[config.mk]
export PLATFORM = ihp-sg13g2
export DESIGN_NAME = noise_load_ctrl
export DESIGN_NICKNAME = d
export VERILOG_FILES = /design/src/rtl/noise_pkg.sv /design/src/rtl/noise_load_ctrl.sv
export SDC_FILE = /design/constraint.sdc
export NUM_CORES = 1
export LEC_CHECK = 0
export BUFFER_PORTS_ARGS = -buffer_cell sg13g2_buf_1
export CORE_UTILIZATION = 42
export DETAILED_ROUTE_END_ITERATION = 8
export GPL_TIMING_DRIVEN = 0
export PLACE_DENSITY = 0.71
export SLEW_MARGIN = 25
export SYNTH_ARGS = -nofsm -noshare
export SYNTH_HDL_FRONTEND = slang
export SYNTH_SLANG_ARGS = --single-unit
[constraint.sdc]
create_clock -name clk -period 2.5 [get_ports clk]
set_clock_uncertainty 0.15 [all_clocks]
set_input_delay 0.5 -clock clk [delete_from_list [all_inputs] [get_ports clk]]
set_output_delay 0.5 -clock clk [all_outputs]
set_load 0.02 [all_outputs]
[src/rtl/noise_pkg.sv]
// Shared types and widths for the noise-table load controller.
// NOISE_LOAD_TIMEOUT_EN adds the ERR state used by the settle timeout.
package noise_pkg;

    localparam int unsigned WordW = 64;
    localparam int unsigned LocW  = 8;

`ifdef NOISE_LOAD_TIMEOUT_EN
    typedef enum logic [2:0] {
        StIdle,
        StLoad,
        StSettle,
        StWaitDone,
        StRun,
        StErr
    } noise_ld_state_t;
`else
    typedef enum logic [2:0] {
        StIdle,
        StLoad,
        StSettle,
        StWaitDone,
        StRun
    } noise_ld_state_t;
`endif

    function automatic logic is_busy(noise_ld_state_t s);
        return (s == StLoad) || (s == StSettle) || (s == StWaitDone);
    endfunction

endpackage

[src/rtl/noise_load_ctrl.sv]
// Streams a noise table from the host into the noise core, then enables it.
// Define NOISE_LOAD_TIMEOUT_EN to add the WAIT_DONE timeout and ERR state.
module noise_load_ctrl
    import noise_pkg::*;
#(
    parameter int unsigned NUM_WORDS   = 16,
    parameter int unsigned TIMEOUT_CYC = 1024
) (
    input  logic             clk,
    input  logic             rst,
    input  logic             start,
    input  logic             stop,
    input  logic [WordW-1:0] wr_data,
    input  logic             wr_valid,
    output logic             wr_ready,
    output logic [WordW-1:0] mem_data,
    output logic [LocW-1:0]  location,
    output logic             load_mem,
    input  logic             done_wait,
    output logic             noise_en,
    output logic             running,
    output logic             busy,
    output logic             error,
    output logic [LocW-1:0]  words_loaded
);

    if (NUM_WORDS == 0 || NUM_WORDS > 256 || TIMEOUT_CYC == 0) begin : g_param_err
        $error("noise_load_ctrl: NUM_WORDS must be 1..256 and TIMEOUT_CYC nonzero");
    end

    // One extra bit so a full 256-word table can be counted without wrapping.
    localparam logic [LocW:0] NumWords = NUM_WORDS[LocW:0];

    noise_ld_state_t  state_q, state_d;
    logic [WordW-1:0] mem_data_q, mem_data_d;
    logic [LocW-1:0]  location_q, location_d;
    logic [LocW:0]    cnt_q, cnt_d;
    logic             wr_ready_q, wr_ready_d;
    logic             load_mem_q, load_mem_d;
    logic             noise_en_q, noise_en_d;
    logic             running_q, running_d;
    logic             busy_q, busy_d;
    logic             hs;

`ifdef NOISE_LOAD_TIMEOUT_EN
    localparam int unsigned     TmoW    = $clog2(TIMEOUT_CYC + 1);
    localparam logic [TmoW-1:0] TmoLast = TmoW'(TIMEOUT_CYC - 1);

    logic [TmoW-1:0] tmo_q, tmo_d;
    logic            error_q, error_d;
`endif

    assign hs = wr_valid && wr_ready_q && (state_q == StLoad);

    always_comb begin
        state_d    = state_q;
        mem_data_d = mem_data_q;
        location_d = location_q;
        cnt_d      = cnt_q;
`ifdef NOISE_LOAD_TIMEOUT_EN
        tmo_d      = '0;
`endif
        // stop takes priority over everything, and the partial count is kept.
        if (stop) begin
            state_d = StIdle;
        end else begin
            unique case (state_q)
                StIdle: begin
                    if (start) begin
                        state_d = StLoad;
                        cnt_d   = '0;
                    end
                end
                StLoad: begin
                    if (hs) begin
                        mem_data_d = wr_data;
                        location_d = cnt_q[LocW-1:0];
                        if (cnt_q < NumWords) begin
                            cnt_d = cnt_q + 1'b1;
                        end
                        if (cnt_d >= NumWords) begin
                            state_d = StSettle;
                        end
                    end
                end
                StSettle: state_d = StWaitDone;
                StWaitDone: begin
                    if (done_wait) begin
                        state_d = StRun;
                    end
`ifdef NOISE_LOAD_TIMEOUT_EN
                    else if (tmo_q == TmoLast) begin
                        state_d = StErr;
                    end else begin
                        tmo_d = tmo_q + 1'b1;
                    end
`endif
                end
                StRun: begin
                    if (start) begin
                        state_d = StLoad;
                        cnt_d   = '0;
                    end
                end
`ifdef NOISE_LOAD_TIMEOUT_EN
                StErr: begin
                    if (start) begin
                        state_d = StLoad;
                        cnt_d   = '0;
                    end
                end
`endif
                default: state_d = StIdle;
            endcase
        end

        // Outputs are registered from the next state so they line up with it.
        wr_ready_d = (state_d == StLoad);
        load_mem_d = (state_d == StLoad) || (state_d == StSettle);
        noise_en_d = (state_d == StWaitDone) || (state_d == StRun);
        running_d  = (state_d == StRun);
        busy_d     = is_busy(state_d);
`ifdef NOISE_LOAD_TIMEOUT_EN
        error_d    = (state_d == StErr);
`endif
    end

    always_ff @(posedge clk or posedge rst) begin
        if (rst) begin
            state_q    <= StIdle;
            mem_data_q <= '0;
            location_q <= '0;
            cnt_q      <= '0;
            wr_ready_q <= 1'b0;
            load_mem_q <= 1'b0;
            noise_en_q <= 1'b0;
            running_q  <= 1'b0;
            busy_q     <= 1'b0;
`ifdef NOISE_LOAD_TIMEOUT_EN
            tmo_q      <= '0;
            error_q    <= 1'b0;
`endif
        end else begin
            state_q    <= state_d;
            mem_data_q <= mem_data_d;
            location_q <= location_d;
            cnt_q      <= cnt_d;
            wr_ready_q <= wr_ready_d;
            load_mem_q <= load_mem_d;
            noise_en_q <= noise_en_d;
            running_q  <= running_d;
            busy_q     <= busy_d;
`ifdef NOISE_LOAD_TIMEOUT_EN
            tmo_q      <= tmo_d;
            error_q    <= error_d;
`endif
        end
    end

    assign wr_ready     = wr_ready_q;
    assign mem_data     = mem_data_q;
    assign location     = location_q;
    assign load_mem     = load_mem_q;
    assign noise_en     = noise_en_q;
    assign running      = running_q;
    assign busy         = busy_q;
    assign words_loaded = cnt_q[LocW-1:0];
`ifdef NOISE_LOAD_TIMEOUT_EN
    assign error        = error_q;
`else
    assign error        = 1'b0;
`endif

endmodule

[ihp-sg13g2_excerpts/config.mk]
# Some lines of ihp-sg13g2/config.mk
# The design's config.mk overrides what is set with ?=.
export DONT_USE_CELLS += \
sg13g2_lgcp_1 \
sg13g2_sighold \
sg13g2_slgcp_1 \
sg13g2_dfrbp_2
export IO_PLACER_V ?= Metal2
export IO_PLACER_H ?= Metal3
export CORE_MARGIN ?= 17.5
export PLACE_DENSITY ?= 0.65
export MIN_ROUTING_LAYER    ?= Metal2
export MAX_ROUTING_LAYER    ?= Metal5
[ihp-sg13g2_excerpts/tech.lef]
# Some lines of ihp-sg13g2/lef/sg13g2_tech.lef
LAYER Metal2
  TYPE ROUTING ;
  DIRECTION VERTICAL ;
  PITCH 0.48 ;
  WIDTH 0.20 ;
END Metal2
LAYER Metal3
  TYPE ROUTING ;
  DIRECTION HORIZONTAL ;
  PITCH 0.42 ;
  WIDTH 0.20 ;
END Metal3
LAYER Metal4
  TYPE ROUTING ;
  DIRECTION VERTICAL ;
  PITCH 0.48 ;
  WIDTH 0.20 ;
END Metal4
LAYER Metal5
  TYPE ROUTING ;
  DIRECTION HORIZONTAL ;
  PITCH 0.42 ;
  WIDTH 0.20 ;
END Metal5
# Some lines of ihp-sg13g2/lef/sg13g2_stdcell.lef
SITE CoreSite
  CLASS CORE ;
  SIZE 0.48 BY 3.78 ;
END CoreSite
[ihp-sg13g2_excerpts/setRC.tcl]
# Some lines of ihp-sg13g2/setRC.tcl
# kohm/um and pF/um, for estimates until the routed wires are extracted.
set_layer_rc -layer Metal2 -resistance 2.53519E-03 -capacitance 1.69121E-04
set_layer_rc -layer Metal3 -resistance 1.54329E-03 -capacitance 1.82832E-04
set_layer_rc -layer Metal4 -resistance 6.31424E-04 -capacitance 1.66454E-04
set_layer_rc -layer Metal5 -resistance 6.84051E-04 -capacitance 8.57431E-05
set_wire_rc -signal -resistance 2.07259E-03 -capacitance 1.73072E-04
set_wire_rc -clock -resistance 2.48603E-03 -capacitance 1.44812E-04
[ihp-sg13g2_excerpts/cells.lib]
/* Excerpt of the cell library that the flow read, with its values unchanged. It holds, for a
   selection of cell families, the type with the most total area after synthesis (run 1). It also
   covers part of the worst setup path after layout (run 1). Delay tables are given for some arcs of
   that path, cut to the rows and columns near its slews and loads. Of an arc's conditions, only
   those that set its delay on the path are kept. Further tables are examples, with their first few
   index points only. Everything else is left out. */
/* ihp-sg13g2/lib/sg13g2_stdcell_typ_1p20V_25C.lib */
library (sg13g2_stdcell_typ_1p20V_25C) {
  delay_model : table_lookup;
  capacitive_load_unit (1,pf);
  leakage_power_unit : "1pW";
  time_unit : "1ns";
  voltage_unit : "1V";
  nom_temperature : 25;
  nom_voltage : 1.2;
  operating_conditions (sg13g2_stdcell_typ_1p20V_25C) {
    process : 1;
    temperature : 25;
    voltage : 1.2;
  }
  lu_table_template (TIMING_DELAY_7x7ds1) {
    variable_1 : input_net_transition;
    variable_2 : total_output_net_capacitance;
  }
  power_lut_template (passive_POWER_7x1ds1) {
    variable_1 : input_transition_time;
  }
  cell (sg13g2_a21oi_1) {
    area : 9.072;
    cell_leakage_power : 114.477;
    pin (Y) {
      direction : "output";
      function : "!((A1*A2)+B1)";
      max_capacitance : 0.3;
    }
    pin (A1) {
      direction : "input";
      capacitance : 0.00301392;
    }
    pin (A2) {
      direction : "input";
      capacitance : 0.00304949;
    }
    pin (B1) {
      direction : "input";
      capacitance : 0.00287829;
    }
  }
  cell (sg13g2_and2_1) {
    area : 9.072;
    cell_leakage_power : 137.61;
    pin (X) {
      direction : "output";
      function : "(A*B)";
      max_capacitance : 0.3;
    }
    pin (A) {
      direction : "input";
      capacitance : 0.00254256;
    }
    pin (B) {
      direction : "input";
      capacitance : 0.00253612;
    }
  }
  cell (sg13g2_and3_1) {
    area : 12.7008;
    pin (X) {
      direction : "output";
      function : "(A*B*C)";
      max_capacitance : 0.3;
      timing () {
        related_pin : "A";
        timing_sense : positive_unate;
        timing_type : combinational;
        cell_rise (TIMING_DELAY_7x7ds1) {
          index_1 ("0.0186, 0.0966, 0.174");
          index_2 ("0.001, 0.0234, 0.039");
          values ( \
            "0.0899004, 0.165508, 0.209471", \
            "0.1217, 0.197818, 0.242069", \
            "0.144849, 0.222502, 0.266775" \
          );
        }
      }
    }
    pin (A) {
      direction : "input";
      capacitance : 0.00253572;
    }
    pin (B) {
      direction : "input";
      capacitance : 0.00251441;
    }
    pin (C) {
      direction : "input";
      capacitance : 0.00252248;
    }
  }
  cell (sg13g2_buf_16) {
    area : 45.36;
    pin (X) {
      direction : "output";
      function : "A";
      max_capacitance : 4.8;
      timing () {
        related_pin : "A";
        timing_sense : positive_unate;
        timing_type : combinational;
        cell_rise (TIMING_DELAY_7x7ds1) {
          index_1 ("0.0186, 0.0966");
          index_2 ("0.001, 0.3744");
          values ( \
            "0.0559696, 0.129942", \
            "0.09361, 0.168776" \
          );
        }
      }
    }
    pin (A) {
      direction : "input";
      capacitance : 0.0170499;
    }
  }
  cell (sg13g2_buf_8) {
    area : 23.5872;
    cell_leakage_power : 692.69;
    pin (X) {
      direction : "output";
      function : "A";
      max_capacitance : 2.4;
    }
    pin (A) {
      direction : "input";
      capacitance : 0.00856578;
    }
  }
  cell (sg13g2_dfrbpq_1) {
    area : 48.9888;
    cell_leakage_power : 510.516;
    pin (Q) {
      direction : "output";
      function : "IQ";
      max_capacitance : 0.3;
    }
    pin (CLK) {
      direction : "input";
      capacitance : 0.00276968;
      internal_power () {
        rise_power (passive_POWER_7x1ds1) {
          index_1 ("0.0186, 0.0966, 0.174");
          values ( \
            "0.0110468, 0.0106605, 0.0106869" \
          );
        }
      }
    }
    pin (D) {
      direction : "input";
      capacitance : 0.00141962;
    }
    pin (RESET_B) {
      direction : "input";
      capacitance : 0.00508666;
    }
    ff (IQ,IQN) {
      clear : "RESET_B'";
      clocked_on : "CLK";
      next_state : "D";
    }
  }
  cell (sg13g2_mux2_1) {
    area : 18.144;
    cell_leakage_power : 246.339;
    pin (X) {
      direction : "output";
      function : "(!S*A0)+(S*A1)";
      max_capacitance : 0.3;
      timing () {
        related_pin : "S";
        timing_sense : negative_unate;
        timing_type : combinational;
        when : "(A0 * !A1)";
        cell_fall (TIMING_DELAY_7x7ds1) {
          index_1 ("0.174, 0.3294, 0.6408");
          index_2 ("0.001, 0.0234");
          values ( \
            "0.193266, 0.259153", \
            "0.223782, 0.289763", \
            "0.268417, 0.334422" \
          );
        }
      }
    }
    pin (A0) {
      direction : "input";
      capacitance : 0.00278055;
    }
    pin (A1) {
      direction : "input";
      capacitance : 0.00288461;
    }
    pin (S) {
      direction : "input";
      capacitance : 0.00505031;
    }
  }
  cell (sg13g2_nor2_2) {
    area : 10.8864;
    pin (Y) {
      direction : "output";
      function : "!(A+B)";
      max_capacitance : 0.3;
      timing () {
        related_pin : "B";
        timing_sense : negative_unate;
        timing_type : combinational;
        cell_rise (TIMING_DELAY_7x7ds1) {
          index_1 ("0.0186, 0.0966");
          index_2 ("0.001, 0.0234");
          values ( \
            "0.0310609, 0.0993172", \
            "0.0515849, 0.133242" \
          );
        }
      }
    }
    pin (A) {
      direction : "input";
      capacitance : 0.00580332;
    }
    pin (B) {
      direction : "input";
      capacitance : 0.00560432;
    }
  }
}
Word-level counts from Yosys, hierarchy flattened
Cells that the tools add are included.
{ "classes": {"reduce_logical": 10, "eq_ne": 10, "muxes": 13, "order_cmp": 2, "bitwise": 1, "addsub": 1} }
{ "ops": {"columns": ["operator", "count"], "rows": [
  ["9-bit two-way mux", 6],
  ["9-bit case mux with 2 select lines", 1],
  ["3-bit two-way mux", 5],
  ["3-bit by 2-bit equality test with 1-bit output (second input constant)", 4],
  ["3-bit case mux with 4 select lines", 1],
  ["9-bit by 1-bit adder with 9-bit output (second input constant)", 1],
  ["9-bit by 5-bit >= comparator with 1-bit output (second input constant)", 1],
  ["9-bit by 5-bit < comparator with 1-bit output (second input constant)", 1],
  ["3-bit by 1-bit equality test with 1-bit output (second input constant)", 2],
  ["3-bit equality test (second input constant)", 2],
  ["4-bit AND reduction", 1],
  ["3-bit logical NOT", 1],
  ["1-bit logical OR", 3],
  ["3-bit AND reduction", 1],
  ["1-bit logical AND", 2],
  ["2-bit by 1-bit != test with 1-bit output (second input constant)", 1],
  ["2-bit != test (second input constant)", 1],
  ["2-bit nonzero test", 1],
  ["2-bit OR reduction", 1],
  ["1-bit inverter", 1]
]} }
{ "word_totals": {"in_bits": 70, "reg_bits": 89} }

Longest topological paths before layout
Gate-level depths: netlist (run 1).
{ "depth": {"depth_word": 13, "ltp_mapped": 7, "mapped_depth_nobuf": 4} }

Worst setup path after synthesis (run 1)
OpenSTA, ideal clock, no wires.
{ "synth_path": {"path_kind": "input-to-reg", "start": "input port stop", "end": "register mem_data_q[38] (netlist: mem_data[38])", "t_arrival_ps": 1159, "setup_time_ps": 122, "path_buffers": 3, "stages": 6, "required_time_ps": 2228, "path_slack_ps": 1069, "cell_sequence": "nor2_2 > and3_1 > buf_8 > buf_16 > buf_8 > mux2_1"} }
{ "synth_between": {"elab_chain_len": 2} }
{ "synth_rtl": {"columns": ["element", "line_no", "source"], "rows": [
  ["start, declared", "noise_load_ctrl.sv:12", "input logic stop,"],
  ["1-bit inverter (no source line)", null, null],
  ["3-bit AND reduction (no source line)", null, null],
  ["end signal, assigned", "noise_load_ctrl.sv:145", "mem_data_q <= mem_data_d;"],
  ["end, declared", "noise_load_ctrl.sv:35", "logic [WordW-1:0] mem_data_q, mem_data_d;"]
]} }
No other way between the ends.
A chain may end at the register's enable or synchronous reset.

Worst setup path after layout (run 1)
{ "layout_path": {"start": "input port stop", "end": "register mem_data_q[45] (netlist: mem_data[45])"} }
The elaborated chain is that of the path after synthesis.

The excerpt's cells in the synthesized netlist (run 1)
{ "synth_cell_usage": {"columns": ["lib_cell", "count", "area_um2"], "rows": [
  ["dfrbpq_1", 88, 4311.0],
  ["mux2_1", 71, 1288.2],
  ["buf_8", 4, 94.3],
  ["a21oi_1", 9, 81.6],
  ["and2_1", 8, 72.6],
  ["buf_16", 1, 45.4],
  ["and3_1", 1, 12.7],
  ["nor2_2", 1, 10.9],
  ["other types (19)", 62, 540.7],
  ["all cells", 245, 6457.4]
]} }

Cell delays on the worst setup path of the routed design (run 1)
With extracted wires. A load is pins plus wire; the timer also models wire resistance, so a delay can differ from the table's value at that load.
{ "layout_path_start": {"path_kind": "input-to-reg", "port_arrival_ns": 0.5000} }
{ "layout_path_arcs": {"columns": ["lib_cell", "arc", "edges", "input_wire_delay_ns", "input_slew_ns", "fanout", "load_pF", "arc_delay_ns", "t_out_ns"], "rows": [
  ["buf_1", "A to X", "fall to fall", 0.0000, 0.0001, 5, 0.0244, 0.1017, 0.6018],
  ["nor2_2", "B to Y", "fall to rise", 0.0003, 0.0816, 3, 0.0138, 0.0928, 0.6948],
  ["buf_1", "A to X", "rise to rise", 0.0001, 0.0807, 8, 0.0329, 0.1685, 0.8634],
  ["and3_1", "A to X", "rise to rise", 0.0006, 0.1397, 1, 0.0105, 0.1672, 1.0311],
  ["buf_8", "A to X", "rise to rise", 0.0001, 0.0609, 5, 0.0476, 0.0942, 1.1254],
  ["buf_16", "A to X", "rise to rise", 0.0017, 0.0374, 3, 0.0186, 0.0685, 1.1956],
  ["buf_1", "A to X", "rise to rise", 0.0001, 0.0195, 8, 0.0769, 0.2637, 1.4593],
  ["buf_8", "A to X", "rise to rise", 0.0023, 0.3161, 3, 0.0159, 0.1572, 1.6188],
  ["buf_1", "A to X", "rise to rise", 0.0001, 0.0356, 8, 0.0514, 0.2008, 1.8198],
  ["mux2_1", "S to X", "rise to fall", 0.0003, 0.2139, 1, 0.0057, 0.2149, 2.0350]
]} }
{ "layout_path_end": {"t_arrival_ns": 2.0350, "required_time_ns": 2.5634, "path_slack_ns": 0.5284} }

==> results of run 1 <==
-- how the worst max path moves through the flow --
| stage | from | endpoint | slack [ps] | cells past startpoint |
|---|---|---|---|---|
| finish | stop | mem_data[45]$_DFFE_PP0P_ | 530 | 10 |
| global placement | rst | noise_en$_DFF_PP0_ | -460 | 2 |
| global route | stop | cnt_q[0]$_DFFE_PP0P_ | 340 | 11 |
| floorplan | rst | busy$_DFF_PP0_ | 120 | 1 |
| CTS | stop | mem_data[34]$_DFFE_PP0P_ | 480 | 10 |
| detailed placement | stop | mem_data[32]$_DFFE_PP0P_ | 130 | 10 |
-- Yosys cell counts, drive strengths merged --
cell    instances  area share, %
dfrbpq         88             67
mux2           71             20
buf            18            4.0
a21oi           9            1.3
and2            8            1.1
inv             8           0.67
o21ai           8            1.1
nor2            7           0.84
nand2           5           0.56
nand3           4           0.56
nor2b           4           0.62
nor3            4           0.56
a21o            2           0.39
nand3b          2           0.39
a22oi           1           0.17
and3            1           0.20
and4            1           0.22
nand2b          1           0.14
nand4           1           0.17
nor4            1           0.17
tielo           1           0.11
-- registers in the layout, summed over array words and instances, names as in the netlist --
name and flops:
load_mem 1, running 1, busy 1, mem_data 64
noise_en 1, location 8, wr_ready 1, state_q 2
cnt_q 9
-- per-layer routing --
metal,GRT usage [%],vias up,routed length [um]
Metal2,18.24,1143,7127
Metal5,0,-,0
Metal1,-,1320,-
Metal3,11.10,6,5635
Metal4,0,0,31
-- critical path, delay by kind of cell --
kind / cells / cell delay [ps]
mux: 1 / 210
buf+inv: 7 / 1050
simple gates: 2 / 260
-- logic make-up (layout without fill, tap and decap cells) --
family,after synthesis,count (layout)
AND/OR/NAND/NOR,39,39
other,1,1
flip-flops,88,88
AO/OA/AOI/OAI,20,20
buffers and inverters,26,228
multiplexers,71,71
-- cell type report --
type                    count  area (um2)
plain buffers              18       257.6
multi-input cells         130        1838
repair buffers            177        1285
fillers                   801        6744
clock inverters             8       43.55
inverters                   8       43.55
clock buffers              17       391.9
flip-flops and latches     88        4311
tie cells                   1       7.258
-- per-stage QoR --
step	area [um2]	TNS, ps
6_report	8178	0
4_1_cts	8178	0
5_1_grt	8178	0
3_5_place_dp	7742	0
3_3_place_gp	7575	-38310
2_1_floorplan	6457	0
-- power breakdown --
| group | total (uW) | internal (uW) | switching (uW) |
|---|---|---|---|
| Sequential | 2370 | 2290 | 83.4 |
| Clock | 849 | 492 | 357 |
| Combinational | 576 | 248 | 328 |
==> results by group, run 1 <==
Critical path
  • CP Class: input port to flip-flop
  • CP max-delay cell: buf_1
  • WP data required: between 2000 and 3000 ps
  • Largest fanout on the critical path: 8
  • CP Cell Sequence: buf_1 -> nor2_2 -> buf_1 -> and3_1 -> buf_8 -> buf_16 -> buf_1 -> buf_8 -> buf_1 -> mux2_1
  • Worst r2r src: state_q[1]$_DFF_PP0_
  • Most used cell, CP: buf_1
  • RR Endpoint: mem_data[45]$_DFFE_PP0P_
  • Worst path max stage delay: 260 ps
  • R2R Setup Slk: 580 ps
  • Startpoint types: input port
  • Setup crit end kind: flip-flop
  • Worst R2R Path Depth: 9
  • Arrival @ worst endpoint: roughly 2000 ps

STA
  • Final Hold Fails: 0
  • Fin worst setup slack: about 530 ps
  • Pins over their fanout limit: 1
  • Final period util: 78.87%
  • Min Tclk post-route: between 1500 and 2000 ps
  • Final Max Slew Viols: 0
  • Slew @ Worst Pin: approximately 320 ps
  • Fmax: 507.2 MHz
  • Hold_ws: between 100 and 150 ps
  • Unrepaired setup endpoints after global routing: false
  • Max-slew headroom: between 80% and 90%
  • Setup Viol. Count Final: 0

Clock network
  • Clock Sinks: between 80 and 90
  • H-tree levels: 4
  • # resized after CTS: 0
  • Total CTS buffers: 17
  • CTS tree: done
  • CTS Hold Bufs: 0
  • Clock Pin Slew Worst Setup and Hold Paths: ~30 ps
  • Maximum clock path buffer count: 2
  • Skew-Pair Late Insertion Delay: ~330 ps
  • Post-CTS setup repair buffer count: 0
  • Root Driver: buf_4

Global routing
  • Initial antenna violation count: 0
  • Largest net degree at the start of global routing: 17
  • GRT Util Overall: approximately 7.1%
  • Vias in the first global route: roughly 2800
  • Grt total ovfl: 0
  • First-pass GRT wire length: just over 20000 um

Cells and area
  • # nets final: just over 500
  • Finished Core Util: 54.80%
  • P&R area growth vs syn: 26.64%
  • Share of layout cells above drive strength 1: ~6.3%
  • Most frequent cells in the layout: buf_1, dfrbpq_1, mux2_1
  • Diode count: 0
  • Non-Filler Instances: approximately 450
  • Most common cell after layout, fill and taps aside: buf_1

Hold path
  • Startpoint of the worst hold path: location[2]$_DFFE_PP0P_
  • Hold Crit Class: flip-flop to flip-flop
  • Hold Path Depth: 2
  • Hold EP: location[2]$_DFFE_PP0P_

Placed design
  • DP Worst Slack: roughly 130 ps
  • DP HPWL: about 10000 um
  • IO buf count: 154
  • RePlAce Congestion: ~0.56
  • Dpl cells: around 420

Outcome
  • Status: finished with violations
  • Failing checks: max-fanout violations

Synthesis
  • Post-synthesis compound-gate area fraction: 2.950%
  • Synth Warn #: 1
  • Post-synthesis mux area share: 19.95%
  • Mapped Nets: about 320
  • Mapped Avg Cell Area: 26.36 um2
  • Post-Synthesis Cells: between 200 and 250
  • Post-synth cell types: 27
  • Post-Syn Area: 6457 um2
  • Simple-gate portion of the synthesized area: 5.563%
  • Seq cells post-synth: 88
  • Area share of xor/xnor cells in the synthesized design: 0%
  • Main combinational cell family by area after synthesis: multiplexers
  • Sequential share of the synthesized area: 66.76%

Drt
  • DRC: 0
  • Initial DRC count: between 80 and 90
  • Final wirelength: 12800 um
  • First-pass DRT Iterations: 4
  • Detail Route Antenna Nets: 0
  • Drt wl/cell: approximately 29 um
  • Routed vias/inst: roughly 5.5
  • Via total after detailed routing: about 2500

Floorplanning
  • Die W: roughly 160 um
  • Core ar.: between 10000 and 15000 um2
  • Die Area: ~25000 um2
  • Number of tapcells: 0
  • I/O pins: 156
  • Core Rows: 32
  • Initial Utilization: between 40% and 50%
  • Die height: ~160 um

Power and ir drop
  • Max VDD drop: approximately 5.4 mV
  • Cell area power density: about 460 nW/um2
  • Total leakage power: approximately 0.47 uW
  • Overall Power: around 3800 uW

Flow run
  • Max-cap violations: 0
Note: power is estimated with default switching activity, not from simulation.
==> run 2: changes to the inputs <==
--- a/config.mk
+++ b/config.mk
@@ -9,7 +9,7 @@
 export CORE_UTILIZATION = 42
 export DETAILED_ROUTE_END_ITERATION = 8
 export GPL_TIMING_DRIVEN = 0
-export PLACE_DENSITY = 0.71
+export PLACE_DENSITY = 0.74
 export SLEW_MARGIN = 25
 export SYNTH_ARGS = -nofsm -noshare
 export SYNTH_HDL_FRONTEND = slang
==> constraint.sdc (replaced) <==
create_clock -name clk -period 1.6 [get_ports clk]
set_clock_uncertainty 0.15 [all_clocks]
set_input_delay 0.32 -clock clk [delete_from_list [all_inputs] [get_ports clk]]
set_output_delay 0.32 -clock clk [all_outputs]
set_load 0.02 [all_outputs]
==> run 2 against run 1 <==
Effect of this change:
- the run still ends with max-fanout violations unresolved
- sequential cell count unchanged
- clock-buffer cell count did not move
- clock power grew 57%
- register-to-register slack lost 480 ps
- first-iteration DRC count increased by 24%
- sequential power rose by 57%
- sequential share of layout area down 2.6 points
- wire length increased by 7.9%
- largest cell class unchanged
==> results by group, run 2 (synthesis gave the netlist of run 1 again) <==
STA
  • Final Max Slew Viols: 0
  • Hold_ws: around 23 ps
  • Fin worst setup slack: about 96 ps
  • Unrepaired setup endpoints after global routing: false
  • Final period util: 93.98%
  • Min Tclk post-route: between 1500 and 2000 ps
  • Max-slew headroom: 89.09%
  • Slew @ Worst Pin: around 270 ps
  • Pins over their fanout limit: 1
  • Setup Viol. Count Final: 0
  • Final Hold Fails: 0
  • Fmax: approximately 670 MHz

Cells and area
  • Filler Cell Count: 783
  • Finished Core Util: a little under 60%
  • Max reg flops: between 60 and 70
  • # nets final: between 500 and 600
  • Share of layout cells above drive strength 1: ~7.4%
  • Diode count: 0
  • Most frequent cells in the layout: buf_1, dfrbpq_1, mux2_1
  • Fin area: approximately 8600 um2
  • Most common cell after layout, fill and taps aside: buf_1
  • P&R area growth vs syn: 33.27%

Power and ir drop
  • Cell area power density: around 700 nW/um2
  • Total leakage power: roughly 0.45 uW
  • Max VDD drop: ~9.4 mV
  • Overall Power: around 6000 uW

Drt
  • First-pass DRT Iterations: 4
  • Final wirelength: 13800 um
  • Initial DRC count: ~110
  • Drt wl/cell: just under 30 um
  • Via total after detailed routing: 2601
  • Detail Route Antenna Nets: 0
  • DRC: 0
  • Routed vias/inst: around 5.5

Hold path
  • Startpoint of the worst hold path: wr_data[11]
  • Hold Crit Class: input port to flip-flop

Critical path
  • RR Endpoint: mem_data[56]$_DFFE_PP0P_
  • Setup crit end kind: flip-flop
  • Worst Setup SP: state_q[0]$_DFF_PP0_
  • Largest fanout on the critical path: 8
  • Arrival @ worst endpoint: 1570 ps
  • Critical Path Sink: mem_data[56]$_DFFE_PP0P_
  • CP Class: flip-flop to flip-flop
  • R2R Setup Slk: 100 ps
  • WP data required: around 1700 ps
  • Worst R2R Path Depth: 8
  • Worst r2r src: state_q[0]$_DFF_PP0_
  • Startpoint types: flip-flop

Clock network
  • Clock Sinks: slightly below 90
  • CTS tree: done
  • Skew-Pair Late Insertion Delay: about 330 ps
  • Total CTS buffers: 17
  • Maximum clock path buffer count: 2
  • Clock Pin Slew Worst Setup and Hold Paths: 40 ps
  • H-tree levels: 4
  • Root Driver: buf_4

Global routing
  • First-pass GRT wire length: between 20000 and 25000 um
  • Grt total ovfl: 0
  • Initial antenna violation count: 0
  • Largest net degree at the start of global routing: 17
  • Vias in the first global route: around 2800
  • GRT Util Overall: roughly 7.3%

Floorplanning
  • Die Area: around 25000 um2
  • Number of tapcells: 0
  • Die height: about 160 um
  • Core ar.: ~15000 um2
  • Core Rows: 32
  • Die W: approximately 160 um
  • Initial Utilization: between 40% and 50%
  • I/O pins: roughly 160

Placed design
  • RePlAce Congestion: roughly 0.55
  • DP Worst Slack: -554.9 ps
  • Dpl cell area: approximately 7800 um2
  • IO buf count: roughly 150
  • DP HPWL: between 10000 and 15000 um

Outcome
  • Status: finished with violations
  • Failing checks: max-fanout violations

Flow run
  • Max-cap violations: 0
[run 2: how the worst min path moves through the flow]
stage                                          end  cells past startpoint
final                     mem_data[11]$_DFFE_PP0P_                      2
after CTS                 mem_data[11]$_DFFE_PP0P_                      2
after detailed placement   location[3]$_DFFE_PP0P_                      2
after floorplan               cnt_q[8]$_DFFE_PP0P_                      1
after global routing      mem_data[35]$_DFFE_PP0P_                      2
after global placement     location[1]$_DFFE_PP0P_                      2
[run 2: per-layer routing]
layer	vias to the layer above	wire, um	GRT usage (%)
Metal3	17	5845	11.48
Metal4	0	70	0
Metal1	1365	-	-
Metal2	1219	7888	18.49
Metal5	-	0	0
[run 2: worst max-delay path: stages, from the launching register on]
cell and delay, ps:
dfrbpq_1 230, nor2b_2 160, and3_1 160, buf_8 100
buf_16 70, buf_4 120, buf_8 90, buf_4 120
mux2_1 180
[run 2: per-stage QoR]
stage / cells / TNS [ps]
after global routing: 473 / 0
final: 473 / 0
after floorplan: 245 / 0
after detailed placement: 423 / -19070
after global placement: 399 / -16410
after CTS: 448 / 0
[run 2: what timing repair did]
item,CTS,global route
gates resized for setup,7,5
setup buffers,0,4
setup endpoints to repair,31,23
pin swaps,0,1
hold buffers,0,21
endpoints found under the hold margin,0,21
[run 2: power by group]
part	switching, uW	internal, uW
Combinational	532	420
Sequential	143	3570
Clock	558	769
Total	1230	4760
[run 2: cell type report]
class                           instances  area [um2]  area share [%]
Sequential cell                        88        4313           50.12
Multi-Input combinational cell        130        1838           21.36
Timing Repair Buffer                  203        1709           19.86
Clock buffer                           17       391.9           4.554
Buffer                                 18       257.6           2.994
Inverter                                8       45.36          0.5271
Clock inverter                          8       43.55          0.5060
Tie cell                                1       7.258         0.08433
==> run 3: changes to the inputs <==
--- a/config.mk
+++ b/config.mk
@@ -6,9 +6,11 @@
 export NUM_CORES = 1
 export LEC_CHECK = 0
 export BUFFER_PORTS_ARGS = -buffer_cell sg13g2_buf_1
+export CORE_ASPECT_RATIO = 2
 export CORE_UTILIZATION = 42
 export DETAILED_ROUTE_END_ITERATION = 8
 export GPL_TIMING_DRIVEN = 0
+export MAX_ROUTING_LAYER = Metal4
 export PLACE_DENSITY = 0.74
 export SLEW_MARGIN = 25
 export SYNTH_ARGS = -nofsm -noshare
==> run 3 against run 2 <==
Effect of this change:
- the flow still finishes with violations (max-fanout violations)
- largest cell class unchanged
- utilization decreased by 1.1 points
- non-clock buffer count fell by 25
- final cell count fell by 5.3%
- critical path depth is 2 higher
- worst hold slack improved by 40 ps
- critical path type unchanged
- register-to-register slack worse by 20 ps
==> results by group, run 3 (synthesis gave the netlist of run 1 again) <==
Outcome
  • Status: finished with violations
  • Failing checks: max-fanout violations

Cells and area
  • Fin area: 8589 um2
  • Most frequent cells in the layout: buf_1, dfrbpq_1, mux2_1
  • # nets final: between 500 and 600
  • Diode count: 0
  • Most common cell after layout, fill and taps aside: buf_1
  • Max reg flops: 64
  • Share of layout cells above drive strength 1: 7.589%
  • P&R area growth vs syn: 33.01%
  • Non-Filler Instances: approximately 450

STA
  • Fmax: 658.0 MHz
  • Setup Viol. Count Final: 0
  • Slew @ Worst Pin: about 310 ps
  • Max-slew headroom: between 80% and 90%
  • Final Hold Fails: 0
  • Final Max Slew Viols: 0
  • Min Tclk post-route: 1520 ps
  • Pins over their fanout limit: 1
  • Final period util: 94.99%

Hold path
  • Hold Crit Class: input port to flip-flop
  • Startpoint of the worst hold path: wr_data[53]
  • Hold Path Depth: 2

Critical path
  • CP max-delay cell: dfrbpq_1
  • Setup crit end kind: flip-flop
  • Worst path buffer plus inverter count: 6
  • Worst r2r src: state_q[1]$_DFF_PP0_
  • Most used cell, CP: buf_8
  • Startpoint types: flip-flop
  • CP delay by family, top: buffers and inverters
  • Worst Setup SP: state_q[1]$_DFF_PP0_
  • WP data required: ~1600 ps
  • Largest fanout on the critical path: 8
  • WP depth: 10
  • CP Cell Sequence: nor2_2 -> buf_8 -> and3_1 -> buf_8 -> buf_16 -> buf_4 -> buf_8 -> buf_4 -> nand3_1 -> o21ai_1
  • Arrival @ worst endpoint: between 1500 and 2000 ps
  • Worst R2R Path Depth: 10
  • CP Class: flip-flop to flip-flop
  • Worst path max stage delay: 210 ps

Drt
  • Drt wl/cell: 30.88 um
  • Final wirelength: 13830 um
  • Metal4 Wirelength: around 220 um
  • Routed vias/inst: 5.712
  • Via total after detailed routing: 2559
  • Detail Route Antenna Nets: 0
  • Initial DRC count: 110
  • DRC: 0
  • Metal3 wire length: about 5800 um
  • WL Metal2: ~7900 um
  • First-pass DRT Iterations: 4

Global routing
  • First-pass GRT wire length: between 20000 and 25000 um
  • GRT Util Overall: 10.56%
  • Initial antenna violation count: 0
  • Grt total ovfl: 0
  • GRT busiest layer: Metal2
  • Metal3 global-route usage: 10.69%
  • Vias in the first global route: approximately 2700
  • Metal2 Usage GRT: about a fifth
  • Largest net degree at the start of global routing: 17
  • Metal4 Usage GRT: 0.1084%

Placed design
  • Dpl cells: ~420
  • DP HPWL: approximately 11000 um
  • IO buf count: ~150
  • RePlAce Congestion: 0.7263
  • Dpl cell area: 7744 um2

Power and ir drop
  • Total leakage power: around 0.48 uW
  • Sequential share of power: approximately 55%
  • Pint: about 5500 uW
  • Sw frac: 19.63%
  • Power share of the clock group: roughly a third
  • Cell area power density: between 700 and 800 nW/um2
  • Switching power: between 1000 and 1500 uW
  • Max VDD drop: approximately 11 mV
  • Comb pwr share: between 10% and 20%

Flow run
  • Max-cap violations: 0

Clock network
  • Clock Pin Slew Worst Setup and Hold Paths: roughly 30 ps
  • Skew-Pair Late Insertion Delay: 290 ps
  • H-tree levels: 4
  • CTS Hold Bufs: 0
  • Root Driver: buf_8
  • Total CTS buffers: 17
  • Clock Sinks: around 90
  • Maximum clock path buffer count: 2
  • CTS tree: done

Floorplanning
  • Core Rows: 46
  • Die Area: about 26000 um2
  • Core ar.: ~15000 um2
  • I/O pins: roughly 160
  • Die W: 122.7 um
  • Die height: 210.4 um
  • Initial Utilization: a little over two fifths
  • Number of tapcells: 0
run 3: changes by cell type in the layout (fill, tap and decap cells not counted):
cell,change
buf_1,-4
dfrbpq_2,-1
buf_16,+16
dfrbpq_1,+1
buf_4,-1
buf_8,-15
dlygate4sd3_1,-21
run 3: worst register-to-register path: stages (launching register included):
cell and delay [ps]:
dfrbpq_1 210, nor2_2 100, buf_8 110, and3_1 120, buf_8 90, buf_16 70, buf_4 130, buf_8 100
buf_4 120, nand3_1 110, o21ai_1 60
run 3: routing by layer:
metal | part of all wire (%) | vias to the layer above
Metal1 | - | 1320
Metal2 | 57 | 1195
Metal3 | 42 | 44
Metal4 | 1.6 | 0
Metal5 | 0 | -
run 3: final cells by class:
| class | instances | area [um2] |
|---|---|---|
| fill | 781 | 6601 |
| buffer | 18 | 257.6 |
| clock buffer | 17 | 749.3 |
| inverter | 8 | 45.36 |
| tie | 1 | 7.258 |
| clock inverter | 8 | 43.55 |
| sequential | 88 | 4311 |
| multi-input combinational | 130 | 1838 |
| timing repair buffer | 178 | 1337 |
run 3: power groups by stage:
stage | clock network [uW] | logic, uW | registers [uW]
floorplan | 0 | 280 | 3980
global placement | 0 | 900 | 3730
detailed placement | 0 | 933 | 3740
CTS | 2210 | 936 | 3720
global route | 2300 | 988 | 3750
finish | 2180 | 916 | 3720
run 3: final timing paths:
kind                       slack (ps)                        to
min                                60  mem_data[53]$_DFFE_PP0P_
min reg2reg                       130   location[1]$_DFFE_PP0P_
max reg2reg                        80      cnt_q[0]$_DFFE_PP0P_
min in group asynchronous         210   location[2]$_DFFE_PP0P_
max                                80      cnt_q[0]$_DFFE_PP0P_
max in group asynchronous         510  mem_data[17]$_DFFE_PP0P_
run 3: repair_timing:
action | in CTS | in global routing
pin swaps | 0 | 1
setup endpoints to repair | 31 | 23
setup buffers | 0 | 1
gates resized for setup | 8 | 3
run 3: per-stage QoR:
stage          utilization (%)  power [uW]  setup TNS (ps)  setup slack, ps  hold WS (ps)
2_1_floorplan                -        4263               0            154.6         114.7
3_3_place_gp             49.88        4630          -14300           -203.0         121.7
3_5_place_dp             50.98        4669          -19430           -576.0         130.0
4_1_cts                  56.37        6870               0            3.527         44.97
5_1_grt                  56.55        7038          -25.50           -25.50         39.60
6_report                 56.55        6815               0            80.14         63.09
